**src/rtl/imem_boot_loader.sv**
```systemverilog
// Boot loader for the single-cycle MIPS core.
// Receives a length-prefixed, XOR-checksummed byte image over valid/ready,
// packs big-endian 32-bit words into instruction memory from word 0, and
// keeps the core in reset until the whole image has been checked.
module imem_boot_loader #(
    parameter int ADDR_W = 10
) (
    input  logic              clk,
    input  logic              rst,
    input  logic [7:0]        in_data,
    input  logic              in_valid,
    output logic              in_ready,
    output logic              imem_we,
    output logic [ADDR_W-1:0] imem_addr,
    output logic [31:0]       imem_wdata,
    output logic              cpu_rst,
    output logic              done,
    output logic              error,
    output logic [1:0]        err_code,
    output logic [ADDR_W:0]   words_loaded
);

    localparam int unsigned CAPACITY = 32'd1 << ADDR_W;

    typedef enum logic [2:0] {
        S_LEN_HI,
        S_LEN_LO,
        S_DATA,
        S_CHECK,
        S_RUN,
        S_ERROR
    } state_t;

    state_t            state_q, state_d;
    logic [15:0]       len_q, len_d;
    logic [1:0]        byte_idx_q, byte_idx_d;
    logic [23:0]       asm_q, asm_d;          // first three bytes of the word in flight
    logic [7:0]        xor_q, xor_d;
    logic [ADDR_W:0]   words_q, words_d;
    logic              imem_we_q, imem_we_d;
    logic [ADDR_W-1:0] imem_addr_q, imem_addr_d;
    logic [31:0]       imem_wdata_q, imem_wdata_d;
    logic              cpu_rst_q, cpu_rst_d;
    logic              done_q, done_d;
    logic              error_q, error_d;
    logic [1:0]        err_code_q, err_code_d;

    logic              accept;
    logic [15:0]       len_new;

    // Ready only while the image is still being consumed; rst gates it so no
    // byte is considered taken during the reset cycle.
    always_comb begin
        in_ready = !rst && (state_q == S_LEN_HI || state_q == S_LEN_LO ||
                            state_q == S_DATA   || state_q == S_CHECK);
        accept   = in_valid && in_ready;
        len_new  = {len_q[15:8], in_data};
    end

    // Next-state and datapath updates; every register holds unless a byte is taken.
    always_comb begin
        state_d      = state_q;
        len_d        = len_q;
        byte_idx_d   = byte_idx_q;
        asm_d        = asm_q;
        xor_d        = xor_q;
        words_d      = words_q;
        imem_we_d    = 1'b0;
        imem_addr_d  = imem_addr_q;
        imem_wdata_d = imem_wdata_q;
        cpu_rst_d    = cpu_rst_q;
        done_d       = done_q;
        error_d      = error_q;
        err_code_d   = err_code_q;

        case (state_q)
            S_LEN_HI: begin
                if (accept) begin
                    len_d[15:8] = in_data;
                    state_d     = S_LEN_LO;
                end
            end
            S_LEN_LO: begin
                if (accept) begin
                    len_d[7:0] = in_data;
                    if (32'(len_new) > CAPACITY) begin
                        state_d    = S_ERROR;
                        error_d    = 1'b1;
                        err_code_d = 2'b01;
                    end else if (len_new == 16'd0) begin
                        state_d = S_CHECK;
                    end else begin
                        state_d = S_DATA;
                    end
                end
            end
            S_DATA: begin
                if (accept) begin
                    xor_d      = xor_q ^ in_data;
                    asm_d      = {asm_q[15:0], in_data};
                    byte_idx_d = byte_idx_q + 2'd1;
                    if (byte_idx_q == 2'd3) begin
                        // Word complete: address is the count before this word.
                        imem_we_d    = 1'b1;
                        imem_addr_d  = words_q[ADDR_W-1:0];
                        imem_wdata_d = {asm_q, in_data};
                        words_d      = words_q + 1'b1;
                        if (32'(words_d) == 32'(len_q)) begin
                            state_d = S_CHECK;
                        end
                    end
                end
            end
            S_CHECK: begin
                if (accept) begin
                    if (in_data == xor_q) begin
                        state_d   = S_RUN;
                        done_d    = 1'b1;
                        cpu_rst_d = 1'b0;
                    end else begin
                        state_d    = S_ERROR;
                        error_d    = 1'b1;
                        err_code_d = 2'b10;
                    end
                end
            end
            S_RUN, S_ERROR: begin
                state_d = state_q;
            end
            default: begin
                state_d = S_LEN_HI;
            end
        endcase
    end

    // State and output registers; reset restarts the load and holds the core.
    always_ff @(posedge clk) begin
        if (rst) begin
            state_q      <= S_LEN_HI;
            len_q        <= '0;
            byte_idx_q   <= '0;
            asm_q        <= '0;
            xor_q        <= '0;
            words_q      <= '0;
            imem_we_q    <= 1'b0;
            imem_addr_q  <= '0;
            imem_wdata_q <= '0;
            cpu_rst_q    <= 1'b1;
            done_q       <= 1'b0;
            error_q      <= 1'b0;
            err_code_q   <= 2'b00;
        end else begin
            state_q      <= state_d;
            len_q        <= len_d;
            byte_idx_q   <= byte_idx_d;
            asm_q        <= asm_d;
            xor_q        <= xor_d;
            words_q      <= words_d;
            imem_we_q    <= imem_we_d;
            imem_addr_q  <= imem_addr_d;
            imem_wdata_q <= imem_wdata_d;
            cpu_rst_q    <= cpu_rst_d;
            done_q       <= done_d;
            error_q      <= error_d;
            err_code_q   <= err_code_d;
        end
    end

    assign imem_we      = imem_we_q;
    assign imem_addr    = imem_addr_q;
    assign imem_wdata   = imem_wdata_q;
    assign cpu_rst      = cpu_rst_q;
    assign done         = done_q;
    assign error        = error_q;
    assign err_code     = err_code_q;
    assign words_loaded = words_q;

endmodule

```
**config.mk**
```make
export PLATFORM = asap7
export DESIGN_NAME = imem_boot_loader
export DESIGN_NICKNAME = d
export VERILOG_FILES = /design/src/rtl/imem_boot_loader.sv
export SDC_FILE = /design/constraint.sdc
export NUM_CORES = 1
export LEC_CHECK = 0
export CAP_MARGIN = 10
export CORE_ASPECT_RATIO = 0.8
export CORE_MARGIN = 1
export CORE_UTILIZATION = 61
export CORNER = WC
export DETAILED_ROUTE_END_ITERATION = 16
export DONT_BUFFER_PORTS = 1
export PLACE_DENSITY_LB_ADDON = 0.15
export SLEW_MARGIN = 20
export SYNTH_ARGS = -nofsm -noshare
export SYNTH_HDL_FRONTEND = slang
export SYNTH_SLANG_ARGS = --single-unit
```
**constraint.sdc**
```tcl
# times in ps, capacitances in fF
create_clock -name clk -period 891 [get_ports clk]
set_input_delay 178.2 -clock clk [delete_from_list [all_inputs] [get_ports clk]]
set_output_delay 178.2 -clock clk [all_outputs]
set_load 2 [all_outputs]
```
**asap7_excerpts/config.mk**
```make
# Excerpt of asap7/config.mk
# The design's config.mk overrides what is set with ?=.
export DONT_USE_CELLS          = *x1p*_ASAP7* *xp*_ASAP7*
export DONT_USE_CELLS          += SDF* ICG*
export IO_PLACER_H             ?= M4
export IO_PLACER_V             ?= M5
export PLACE_DENSITY ?= 0.60
export MIN_ROUTING_LAYER       ?= M2
export MIN_CLK_ROUTING_LAYER   ?= M4
export MAX_ROUTING_LAYER       ?= M7
```
**asap7_excerpts/tech.lef**
```lef
# Excerpt of asap7/lef/asap7_tech_1x_201209.lef
LAYER M1
  TYPE ROUTING ;
  DIRECTION VERTICAL ;
  PITCH 0.036 ;
  WIDTH 0.018 ;
END M1
LAYER M2
  TYPE ROUTING ;
  DIRECTION HORIZONTAL ;
  WIDTH 0.018 ;
  PITCH 0.045 0.036 ;
END M2
LAYER M3
  TYPE ROUTING ;
  DIRECTION VERTICAL ;
  PITCH 0.036 ;
  WIDTH 0.018 ;
END M3
LAYER M4
  TYPE ROUTING ;
  DIRECTION HORIZONTAL ;
  PITCH 0.048 ;
  WIDTH 0.024 ;
END M4
LAYER M5
  TYPE ROUTING ;
  DIRECTION VERTICAL ;
  PITCH 0.048 ;
  WIDTH 0.024 ;
END M5
LAYER M6
  TYPE ROUTING ;
  DIRECTION HORIZONTAL ;
  PITCH 0.064 ;
  WIDTH 0.032 ;
END M6
LAYER M7
  TYPE ROUTING ;
  DIRECTION VERTICAL ;
  PITCH 0.064 ;
  WIDTH 0.032 ;
  TYPE ROUTING ;
  DIRECTION VERTICAL ;
END M7
# Excerpt of asap7/lef/asap7sc7p5t_28_R_1x_220121a.lef
SITE asap7sc7p5t
  CLASS CORE ;
  SIZE 0.054 BY 0.270 ;
END asap7sc7p5t
```
**asap7_excerpts/setRC.tcl**
```tcl
# Excerpt of asap7/setRC.tcl
# kohm/um and fF/um, for estimates until the routed wires are extracted.
set_layer_rc -layer M2 -resistance 4.62311E-02 -capacitance 1.84542E-01
set_layer_rc -layer M3 -resistance 3.63251E-02 -capacitance 1.53955E-01
set_layer_rc -layer M4 -resistance 2.03083E-02 -capacitance 1.89434E-01
set_layer_rc -layer M5 -resistance 1.93005E-02 -capacitance 1.71593E-01
set_layer_rc -layer M6 -resistance 1.18619E-02 -capacitance 1.76146E-01
set_layer_rc -layer M7 -resistance 1.25311E-02 -capacitance 1.47030E-01
set_wire_rc -signal -resistance 3.23151E-02 -capacitance 1.73323E-01
set_wire_rc -clock -resistance 5.13971E-02 -capacitance 1.44549E-01
```
**asap7_excerpts/cells.lib**
```liberty
/* An excerpt, not the whole library; the values are those that the flow read. It holds, for a
   selection of cell families, the type with the most total area after synthesis of run 1. It also
   covers part of the worst setup path after synthesis of run 1. Delay tables are given for some
   arcs of that path, cut to the rows and columns near its slews and loads. Of an arc's conditions,
   only those that set its delay on the path are kept. The other tables are samples, cut to their
   first index points. All files have the units and conditions of the first. Everything else is left
   out. */
/* asap7/lib/NLDM/asap7sc7p5t_AO_RVT_SS_nldm_211120.lib.gz */
library (asap7sc7p5t_AO_RVT_SS_nldm_211120) {
  delay_model : table_lookup;
  capacitive_load_unit (1,ff);
  leakage_power_unit : "1pW";
  time_unit : "1ps";
  voltage_unit : "1V";
  nom_temperature : 100;
  nom_voltage : 0.63;
  operating_conditions (PVT_0P63V_100C) {
    process : 1;
    temperature : 100;
    voltage : 0.63;
  }
  lu_table_template (delay_template_7x7_x1) {
    variable_1 : input_net_transition;
    variable_2 : total_output_net_capacitance;
  }
  cell (AO31x2_ASAP7_75t_R) {
    area : 0.23328;
    pin (Y) {
      direction : output;
      function : "(A1 * A2 * A3) + (B)";
      timing () {
        related_pin : "A3";
        timing_sense : positive_unate;
        timing_type : combinational;
        cell_rise (delay_template_7x7_x1) {
          index_1 ("20, 40");
          index_2 ("2.88, 5.76");
          values ( \
            "39.7549, 49.8668", \
            "43.4458, 53.5329" \
          );
        }
      }
    }
    pin (A1) {
      direction : input;
      capacitance : 1.02485;
    }
    pin (A2) {
      direction : input;
      capacitance : 0.952211;
    }
    pin (A3) {
      direction : input;
      capacitance : 0.942882;
    }
    pin (B) {
      direction : input;
      capacitance : 0.85922;
    }
  }
}
/* asap7/lib/NLDM/asap7sc7p5t_INVBUF_RVT_SS_nldm_220122.lib.gz */
library (asap7sc7p5t_INVBUF_RVT_SS_nldm_211120) {
  lu_table_template (delay_template_7x7_x1) {
    variable_1 : input_net_transition;
    variable_2 : total_output_net_capacitance;
  }
  power_lut_template (power_template_7x7_x1) {
    variable_1 : input_transition_time;
    variable_2 : total_output_net_capacitance;
  }
  cell (BUFx2_ASAP7_75t_R) {
    area : 0.0729;
    leakage_power () {
      value : 1885.9;
    }
    pin (Y) {
      direction : output;
      function : "A";
      internal_power () {
        related_pin : "A";
        rise_power (power_template_7x7_x1) {
          index_1 ("5, 10");
          index_2 ("1.44, 2.88, 5.76");
          values ( \
            "0.136934, 0.143171, 0.148052", \
            "0.135041, 0.141069, 0.146002" \
          );
        }
      }
    }
    pin (A) {
      direction : input;
      capacitance : 0.5065;
    }
  }
  cell (BUFx6f_ASAP7_75t_R) {
    area : 0.1458;
    pin (Y) {
      direction : output;
      function : "A";
      timing () {
        related_pin : "A";
        timing_sense : positive_unate;
        timing_type : combinational;
        cell_fall (delay_template_7x7_x1) {
          index_1 ("10, 20, 40");
          index_2 ("2.88, 5.76");
          values ( \
            "25.3251, 28.6431", \
            "28.8082, 32.1925", \
            "35.6888, 39.0962" \
          );
        }
      }
    }
    pin (A) {
      direction : input;
      capacitance : 1.11924;
    }
  }
}
/* asap7/lib/NLDM/asap7sc7p5t_OA_RVT_SS_nldm_211120.lib.gz */
library (asap7sc7p5t_OA_RVT_SS_nldm_211120) {
  lu_table_template (delay_template_7x7_x1) {
    variable_1 : input_net_transition;
    variable_2 : total_output_net_capacitance;
  }
  cell (OA21x2_ASAP7_75t_R) {
    area : 0.10206;
    pin (Y) {
      direction : output;
      function : "(A1 * B) + (A2 * B)";
      timing () {
        related_pin : "A1";
        timing_sense : positive_unate;
        timing_type : combinational;
        cell_rise (delay_template_7x7_x1) {
          index_1 ("20, 40, 80");
          index_2 ("1.44, 2.88, 5.76");
          values ( \
            "35.1807, 40.9632, 51.1013", \
            "41.7221, 47.4843, 57.5448", \
            "52.1148, 57.9889, 68.2096" \
          );
        }
      }
    }
    pin (A1) {
      direction : input;
      capacitance : 0.513005;
    }
    pin (A2) {
      direction : input;
      capacitance : 0.542924;
    }
    pin (B) {
      direction : input;
      capacitance : 0.531608;
    }
  }
  cell (OAI21x1_ASAP7_75t_R) {
    area : 0.11664;
    leakage_power () {
      value : 1909.21;
    }
    pin (Y) {
      direction : output;
      function : "(!A1 * !A2) + (!B)";
    }
    pin (A1) {
      direction : input;
      capacitance : 1.02824;
    }
    pin (A2) {
      direction : input;
      capacitance : 0.874367;
    }
    pin (B) {
      direction : input;
      capacitance : 1.16756;
    }
  }
}
/* asap7/lib/NLDM/asap7sc7p5t_SEQ_RVT_SS_nldm_220123.lib */
library (asap7sc7p5t_SEQ_RVT_SS_nldm_220123) {
  lu_table_template (delay_template_7x7) {
    variable_1 : input_net_transition;
    variable_2 : total_output_net_capacitance;
  }
  power_lut_template (passive_power_template_7x1) {
    variable_1 : input_transition_time;
  }
  cell (DFFHQNx1_ASAP7_75t_R) {
    area : 0.2916;
    leakage_power () {
      value : 3148.24;
    }
    pin (QN) {
      direction : output;
      function : "IQN";
      timing () {
        related_pin : "CLK";
        timing_sense : non_unate;
        timing_type : rising_edge;
        cell_fall (delay_template_7x7) {
          index_1 ("5, 10");
          index_2 ("0.72, 1.44");
          values ( \
            "68.9433, 77.2515", \
            "70.7562, 79.0601" \
          );
        }
      }
    }
    pin (CLK) {
      direction : input;
      capacitance : 0.446638;
      internal_power () {
        when : "(!D * !QN)";
        fall_power (passive_power_template_7x1) {
          index_1 ("5, 10, 20");
          values ( \
            "0.451302, 0.449199, 0.445102" \
          );
        }
      }
    }
    pin (D) {
      direction : input;
      capacitance : 0.524726;
    }
    ff (IQN,IQNN) {
      clocked_on : "CLK";
      next_state : "!D";
    }
  }
}
/* asap7/lib/NLDM/asap7sc7p5t_SIMPLE_RVT_SS_nldm_211120.lib.gz */
library (asap7sc7p5t_SIMPLE_RVT_SS_nldm_211120) {
  lu_table_template (delay_template_7x7_x1) {
    variable_1 : input_net_transition;
    variable_2 : total_output_net_capacitance;
  }
  cell (AND5x1_ASAP7_75t_R) {
    area : 0.11664;
    pin (Y) {
      direction : output;
      function : "(A * B * C * D * E)";
      timing () {
        related_pin : "B";
        timing_sense : positive_unate;
        timing_type : combinational;
        cell_rise (delay_template_7x7_x1) {
          index_1 ("5, 10, 20");
          index_2 ("5.76, 11.52");
          values ( \
            "86.9606, 124.726", \
            "88.1999, 125.965", \
            "90.4153, 128.225" \
          );
        }
      }
    }
    pin (A) {
      direction : input;
      capacitance : 0.481024;
    }
    pin (B) {
      direction : input;
      capacitance : 0.433086;
    }
    pin (C) {
      direction : input;
      capacitance : 0.431762;
    }
    pin (D) {
      direction : input;
      capacitance : 0.431474;
    }
    pin (E) {
      direction : input;
      capacitance : 0.469494;
    }
  }
  cell (OR4x2_ASAP7_75t_R) {
    area : 0.11664;
    pin (Y) {
      direction : output;
      function : "(A) + (B) + (C) + (D)";
      timing () {
        related_pin : "D";
        timing_sense : positive_unate;
        timing_type : combinational;
        cell_fall (delay_template_7x7_x1) {
          index_1 ("10, 20");
          index_2 ("1.44, 2.88");
          values ( \
            "71.624, 78.9648", \
            "73.4772, 80.8113" \
          );
        }
      }
    }
    pin (A) {
      direction : input;
      capacitance : 0.552405;
    }
    pin (B) {
      direction : input;
      capacitance : 0.507768;
    }
    pin (C) {
      direction : input;
      capacitance : 0.505396;
    }
    pin (D) {
      direction : input;
      capacitance : 0.523285;
    }
  }
  cell (XNOR2x2_ASAP7_75t_R) {
    area : 0.16038;
    pin (Y) {
      direction : output;
      function : "(A * B) + (!A * !B)";
      timing () {
        related_pin : "A";
        timing_sense : negative_unate;
        timing_type : combinational;
        when : "!B";
        cell_rise (delay_template_7x7_x1) {
          index_1 ("10, 20, 40");
          index_2 ("1.44, 2.88");
          values ( \
            "44.8623, 50.1019", \
            "47.3637, 52.6125", \
            "51.9142, 57.16" \
          );
        }
      }
    }
    pin (A) {
      direction : input;
      capacitance : 0.902191;
    }
    pin (B) {
      direction : input;
      capacitance : 0.858791;
    }
  }
}
```
Use of the excerpt's cells after synthesis of run 1
{"cell": "DFFHQNx1", "n": 112, "total_area_um2": 32.659}
{"cell": "BUFx2", "n": 68, "total_area_um2": 4.957}
{"cell": "OAI21x1", "n": 38, "total_area_um2": 4.432}
{"cell": "XNOR2x2", "n": 18, "total_area_um2": 2.887}
{"cell": "OA21x2", "n": 24, "total_area_um2": 2.449}
{"cell": "AO31x2", "n": 2, "total_area_um2": 0.467}
{"cell": "BUFx6f", "n": 3, "total_area_um2": 0.437}
{"cell": "AND5x1", "n": 2, "total_area_um2": 0.233}
{"cell": "OR4x2", "n": 2, "total_area_um2": 0.233}
{"cell": "other types (23)", "n": 325, "total_area_um2": 27.935}
{"cell": "all cells", "n": 594, "total_area_um2": 76.691}

Cell delays on the worst setup path before layout of run 1
OpenSTA, ideal clock, no wires.
{"block": "synth_launch", "path_kind": "register -> register", "launch_clk_at_ps": 0.0}
{"cell": "DFFHQNx1", "pins": "CLK to QN", "edge_in_out": "rise to fall", "input_transition_ps": 0.0, "output_load_fF": 1.12, "cell_delay_ps": 71.7, "out_arrival_ps": 71.7}
{"cell": "BUFx6f", "pins": "A to Y", "edge_in_out": "fall to fall", "input_transition_ps": 35.8, "output_load_fF": 5.63, "cell_delay_ps": 37.5, "out_arrival_ps": 109.2}
{"cell": "OR5x1", "pins": "D to Y", "edge_in_out": "fall to fall", "input_transition_ps": 17.3, "output_load_fF": 1.12, "cell_delay_ps": 76.0, "out_arrival_ps": 185.2}
{"cell": "BUFx6f", "pins": "A to Y", "edge_in_out": "fall to fall", "input_transition_ps": 30.8, "output_load_fF": 5.05, "cell_delay_ps": 35.1, "out_arrival_ps": 220.3}
{"cell": "OR4x2", "pins": "D to Y", "edge_in_out": "fall to fall", "input_transition_ps": 16.2, "output_load_fF": 1.83, "cell_delay_ps": 74.7, "out_arrival_ps": 295.1}
{"cell": "XNOR2x2", "pins": "A to Y", "edge_in_out": "fall to rise", "input_transition_ps": 30.3, "output_load_fF": 0.43, "cell_delay_ps": 46.0, "out_arrival_ps": 341.1}
{"cell": "AND5x1", "pins": "B to Y", "edge_in_out": "rise to rise", "input_transition_ps": 12.9, "output_load_fF": 0.94, "cell_delay_ps": 57.2, "out_arrival_ps": 398.4}
{"cell": "AO31x2", "pins": "A3 to Y", "edge_in_out": "rise to rise", "input_transition_ps": 28.5, "output_load_fF": 4.27, "cell_delay_ps": 46.2, "out_arrival_ps": 444.6}
{"cell": "AND4x1", "pins": "D to Y", "edge_in_out": "rise to rise", "input_transition_ps": 39.3, "output_load_fF": 0.51, "cell_delay_ps": 47.8, "out_arrival_ps": 492.3}
{"cell": "OA21x2", "pins": "A1 to Y", "edge_in_out": "rise to rise", "input_transition_ps": 20.3, "output_load_fF": 0.52, "cell_delay_ps": 31.6, "out_arrival_ps": 523.9}
{"block": "synth_path_end", "arrival_ps": 523.9, "t_required_ps": 862.7, "setup_slack_ps": 338.8}

==> impl_metrics.tcl, run 1 <==
set metrics [dict create \
    wl_m4_um 141 \
    dieWidth_um 14.54 \
    dpl.cell_count 594 \
    grt_pass1_wl_mm 2.102 \
    netlist_area_um2 76.69 \
    endpoint_kind "flip-flop" \
    route.m3.wl_um 584 \
    num_vias 4540 \
    clockRootBuffer "BUFx4" \
    grt_pass1_vias 4098 \
    fp.dieArea_um2 174.9 \
    critPathMostFrequentCell "AND2x2" \
    synth.area.top_cells "DFFHQNx1 (43%), BUFx2 (6.5%), OAI21x1 (5.8%), NAND2x1 (5.6%), OA211x2 (5.2%)" \
    clock_path_buffers 2 \
    drive_gt1_share_pct 26.48 \
    yosysWarnings 1 \
    n_antenna_cell 0 \
    clock_latency_ps 101 \
    fin_crit_ps 606.9 \
    p_leak_uw 0.9912 \
    slowest_stage "DFFHQNx1" \
    holdPathEnd "error" \
    place.gp.congestion 0.5387 \
    rr_endpoint "words_loaded[7]" \
    crit_buf_inv 2 \
    path_clk_slew_ps 47 \
    hold_path.class "in2reg" \
    synth.most_common_cell "DFFHQNx1" \
    fin_nets 546 \
    syn_to_final_growth_pct -1.293 \
    slew_viol_final 0 \
    gr-usage-m3_pct 16.05 \
    grt-ovfl-total 0 \
    crit_family "simple AND/OR/NAND/NOR gates" \
    rows 36 \
    grt_setup_unrepaired "no" \
    holdCritStartpoint "rst" \
    drc_errors 0 \
    synth.largest_area_cell "DFFHQNx1" \
    critPathLaunchType "flip-flop" \
    die_h_um 12.03 \
    critPathMaxStageDelay_ps 130 \
    dp_hpwl_um 887 \
    io_buffers 0 \
    critPathMaxFanout 58 \
    ctsResizeCount 0 \
    synthTopCellsByCount "DFFHQNx1 (112), INVx1 (82), BUFx2 (68)" \
    critPathKind "reg2reg" \
    skew_ps 8.561 \
    period_share_pct 68.12 \
    critPathRequiredTime_ps 989 \
    rr_startpoint "state_q[1]" \
    status "completed" \
    r2r_slack_ps 284 \
    fin_area_um2 75.70 \
    hold_viol 0 \
    yosys_register_bits 112 \
    busiest_layer "M2" \
    wl_per_cell_um 2.152 \
    tritoncts "done" \
    multi_input_area_um2 34.70 \
    min_path_cells 1 \
    synth_top_area_share_pct 42.59 \
    core-area_um2 121.2 \
    synthFlopType "DFFHQNx1" \
    synth_nets 605 \
    drt_iter0_drc 160 \
    async_flop_share_pct 0 \
    finalSetupViolCount 0 \
    maxSlewHeadroom_pct 31.52 \
    wirelength_m2_um 556 \
    path_cells "INVx1 > AND2x2 > AND2x2 > NAND2x1 > INVx3 > NOR2x1 > AO21x1 > AO32x1" \
    syn_inst 594 \
    post-cts-setup-buffers 0 \
    routed_wl_mm 1.317 \
    place_area_um2 73.32 \
    arrival_ps 705 \
    power_density_mw_per_mm2 2622 \
    ys_types 32 \
    start_util_pct 63.25 \
    yosysSeqAreaShare_pct 42.59 \
    ff2ff_path_depth 8 \
    cts.sinks 112 \
    max_slew.worst_pin.slew_ps 219.1 \
    m2_usage_pct 23.49 \
    register_area_um2 32.66 \
    syn_avg_cell_area_um2 0.1291 \
    cts_buffers 9 \
    routed_via_density 7.418 \
    fill_cells 634 \
    cap_violations 0 \
    globalRoutem4Util_pct 4.196 \
    pin_count 71 \
    peakVddDrop_mv 0.8847 \
    grt_start_max_net_pins 59 \
    setup_tns_ps 0 \
    postRouteAntennaNets 0 \
    firstDrtPassIters 4 \
    ctsHoldBuffers 0 \
    instances_no_fill 612 \
    grtUsageTotal_pct 9.304 \
    max_clock_freq_mhz 1648 \
    cts_max_level 3 \
]
-- worst max path at each step --
stage	depth (start not counted)	to	slack [ps]	startpoint
detailed placement	8	words_loaded[7]	198	rst
global route	8	words_loaded[7]	262	state_q[1]
finish	8	words_loaded[7]	284	state_q[1]
global placement	8	words_loaded[7]	206	rst
CTS	7	state_q[2]	287	words_loaded[2]
floorplan	9	state_q[2]	339	words_loaded[3]
-- final cells by class --
type / instances / share of cell area [%]
multi-input combinational: 325 / 45.84
sequential: 112 / 43.14
inverter: 82 / 4.796
tap: 72 / 2.773
timing repair buffer: 5 / 1.002
clock buffer: 13 / 2.080
clock inverter: 3 / 0.3659
-- layer usage --
metal | vias to the layer above | part of all wire (%)
M7 | - | 0
M4 | 47 | 11
M3 | 255 | 44
M5 | 0 | 2.6
M1 | 1777 | -
M6 | 0 | 0
M2 | 2461 | 42
-- cells by family (layout without fill, tap and decap cells) --
logic type	count (synthesis)	in the layout	share of synthesized area [%]
flip-flops	112	112	42.59
XOR/XNOR	35	35	7.338
AND/OR/NAND/NOR	158	158	18.54
AO/OA/AOI/OAI	132	132	19.37
buffers and inverters	157	103	12.17
-- per-stage QoR --
stage | power, µW | hold WS (ps) | worst slack (ps) | utilization (%)
global route | 203.5 | 53.07 | 261.9 | 62.43
CTS | 198.9 | 59.47 | 286.7 | 62.00
detailed placement | 138.5 | 76.23 | 197.9 | 60.47
finish | 198.5 | 61.37 | 284.1 | 62.43
global placement | 138.3 | 74.99 | 206.3 | 60.47
floorplan | 140.0 | 74.06 | 338.8 | -
-- layout by cell type, fill, tap and decap left out, types with 2 or more instances in the layout --
cell type	instances
INVx1	80
BUFx2	5
OR5x1	4
BUFx4	9
XOR2x2	16
XNOR2x2	18
NOR2x1	19
INVx3	2
OA21x2	24
INVx5	2
AO31x2	2
BUFx12f	2
OA211x2	34
AND3x1	9
AO21x1	23
NAND2x1	49
AO32x1	3
AND2x2	18
OAI21x1	38
AND4x1	5
DFFHQNx1	112
OR4x2	2
OR3x1	42
OR2x2	3
AOI21x1	4
OR4x1	3
AND5x1	2
-- power by group --
group	internal, µW	switching [µW]
clock	27.2	37.8
combinational	6.46	5.43
sequential	119	2.12
-- state kept, by name, indices dropped and copies added, names as in the netlist, 2 cells and up --
| register | count |
|---|---|
| len_q | 16 |
| imem_wdata | 32 |
| err_code | 2 |
| byte_idx_q | 2 |
| asm_q | 24 |
| xor_q | 8 |
| words_loaded | 11 |
| imem_addr | 10 |
| state_q | 3 |
(Power assumes the default switching activity.)
==> inputs of run 2 (changes only) <==
--- a/config.mk
+++ b/config.mk
@@ -8,7 +8,7 @@
 export CAP_MARGIN = 10
 export CORE_ASPECT_RATIO = 0.8
 export CORE_MARGIN = 1
-export CORE_UTILIZATION = 61
+export CORE_UTILIZATION = 57
 export CORNER = WC
 export DETAILED_ROUTE_END_ITERATION = 16
 export DONT_BUFFER_PORTS = 1
==> constraint.sdc (replaced) <==
# times in ps, capacitances in fF
create_clock -name clk -period 550 [get_ports clk]
set_input_delay 110 -clock clk [delete_from_list [all_inputs] [get_ports clk]]
set_output_delay 110 -clock clk [all_outputs]
set_load 2 [all_outputs]
==> run 2 against run 1 <==
Effect of this change:
- largest cell class unchanged
- wire length increased by 2.4%
- clock skew down 1.3 ps
- setup slack got worse by 270 ps
- combinational power is 71% higher
- first-iteration DRC count shrank 63%
- largest power group unchanged
- clock power up 63%
- highest routed layer unchanged
- critical endpoint is now state_q[0]
- via count grew 1.1%
- register-to-register slack lost 270 ps
==> impl_metrics.tcl, run 2 (synthesized netlist as in run 1, its figures left out) <==
set metrics [dict create \
    clockRootBuffer "BUFx4" \
    critPathKind "reg2reg" \
    core-area_um2 132.4 \
    grt_setup_unrepaired "no" \
    post-cts-setup-buffers 0 \
    skew_ps 7.214 \
    crit_family "simple AND/OR/NAND/NOR gates" \
    slowest_stage "OR5x1" \
    max_slew.worst_pin.slew_ps 225.9 \
    n_antenna_cell 0 \
    status "completed" \
    grt_pass1_wl_mm 2.111 \
    wl_per_cell_um 2.138 \
    critPathMaxFanout 6 \
    grt_pass1_vias 4165 \
    grt-ovfl-total 0 \
    pin_count 71 \
    tritoncts "done" \
    cts_buffers 9 \
    critPathMaxStageDelay_ps 97 \
    syn_to_final_growth_pct -0.0002608 \
    arrival_ps 617 \
    register_area_um2 32.66 \
    rows 38 \
    place.gp.congestion 0.5410 \
    clock_latency_ps 99 \
    worst_slack_ps 11.78 \
    setup_tns_ps 0 \
    grtUsageTotal_pct 8.971 \
    multi_input_area_um2 34.70 \
    dp_hpwl_um 913.1 \
    peakVddDrop_mv 1.720 \
    die_h_um 12.37 \
    p_leak_uw 1.006 \
    maxSlewHeadroom_pct 29.41 \
    start_util_pct 57.92 \
    fin_crit_ps 538.2 \
    grt_start_max_net_pins 49 \
    cts_max_level 3 \
    most-common-layout-cells "DFFHQNx1 (112), INVx1 (80), NAND2x1 (49)" \
    dieWidth_um 14.97 \
    num_vias 4590 \
    r2r_slack_ps 12 \
    period_share_pct 97.86 \
    fp.dieArea_um2 185.2 \
    wl_m4_um 120 \
    drc_errors 0 \
    finalSetupViolCount 0 \
    postRouteAntennaNets 0 \
    crit_buf_inv 1 \
    power_density_mw_per_mm2 4206 \
    fin_nets 562 \
    place_ws_ps 19.04 \
    cts.sinks 112 \
    routed_via_density 7.274 \
    cap_violations 0 \
    endpoint_kind "flip-flop" \
    critPathRequiredTime_ps 629 \
    routed_wl_mm 1.349 \
    io_buffers 0 \
    hold_path.class "in2reg" \
    hold_viol 0 \
    clock_path_buffers 2 \
    drt_iter0_drc 60 \
    route.m3.wl_um 589 \
    final_common_cell "DFFHQNx1" \
    critPathLaunchType "flip-flop" \
    wirelength_m2_um 604 \
    firstDrtPassIters 4 \
    fill_cells 692 \
    holdWs_ps 11.60 \
    largest_reg_flops 32 \
    drive_gt1_share_pct 28.47 \
    path_cells "OR5x1 > BUFx2 > OR2x2 > XNOR2x2 > AND5x1 > AO31x2 > AND4x1 > OA21x2" \
    path_clk_slew_ps 45 \
    slew_viol_final 0 \
    max_clock_freq_mhz 1858 \
]
-- run 2: metal layers --
layer	vias to the layer above	part of all wire [%]	global-route usage, %
M5	0	2.5	1.864
M7	-	0	0
M1	1809	-	-
M4	41	8.9	3.965
M2	2501	45	22.30
M3	239	44	15.99
M6	0	0	0
-- run 2: report_power, final --
group          internal [µW]  total [µW]  switching, µW
Combinational           10.9        21.6           10.1
Sequential               192         195           2.69
Clock                   45.9         106           60.0
-- run 2: stage by stage --
| step | total power [µW] | instances | cell area (µm²) | utilization [%] |
|---|---|---|---|---|
| 2_1_floorplan | 226.1 | 594 | 76.69 | - |
| 3_3_place_gp | 224.0 | 614 | 74.69 | 56.41 |
| 3_5_place_dp | 224.3 | 614 | 74.69 | 56.41 |
| 4_1_cts | 324.1 | 630 | 76.62 | 57.86 |
| 5_1_grt | 331.1 | 631 | 76.69 | 57.92 |
| 6_report | 322.5 | 631 | 76.69 | 57.92 |
-- run 2: worst paths after layout --
| path | end | depth (start not counted) | startpoint |
|---|---|---|---|
| max | state_q[0] | 8 | words_loaded[4] |
| min | cpu_rst | 1 | rst |
| max reg2reg | state_q[0] | 8 | words_loaded[4] |
| min reg2reg | imem_wdata[20] | 1 | asm_q[12] |
-- run 2: timing repair --
| action | in CTS | in global routing |
|---|---|---|
| gates resized for setup | 0 | 0 |
| endpoints found under the setup margin | 0 | 0 |
| hold buffers | 1 | 1 |
| endpoints found under the hold margin | 5 | 5 |
-- run 2: layout make-up --
cell class	count	share of cell area, %
Sequential cell	112	42.59
Clock buffer	11	2.034
Timing Repair Buffer	21	2.129
Multi-Input combinational cell	325	45.25
Clock inverter	4	0.3802
Tap cell	76	2.890
Inverter	82	4.734
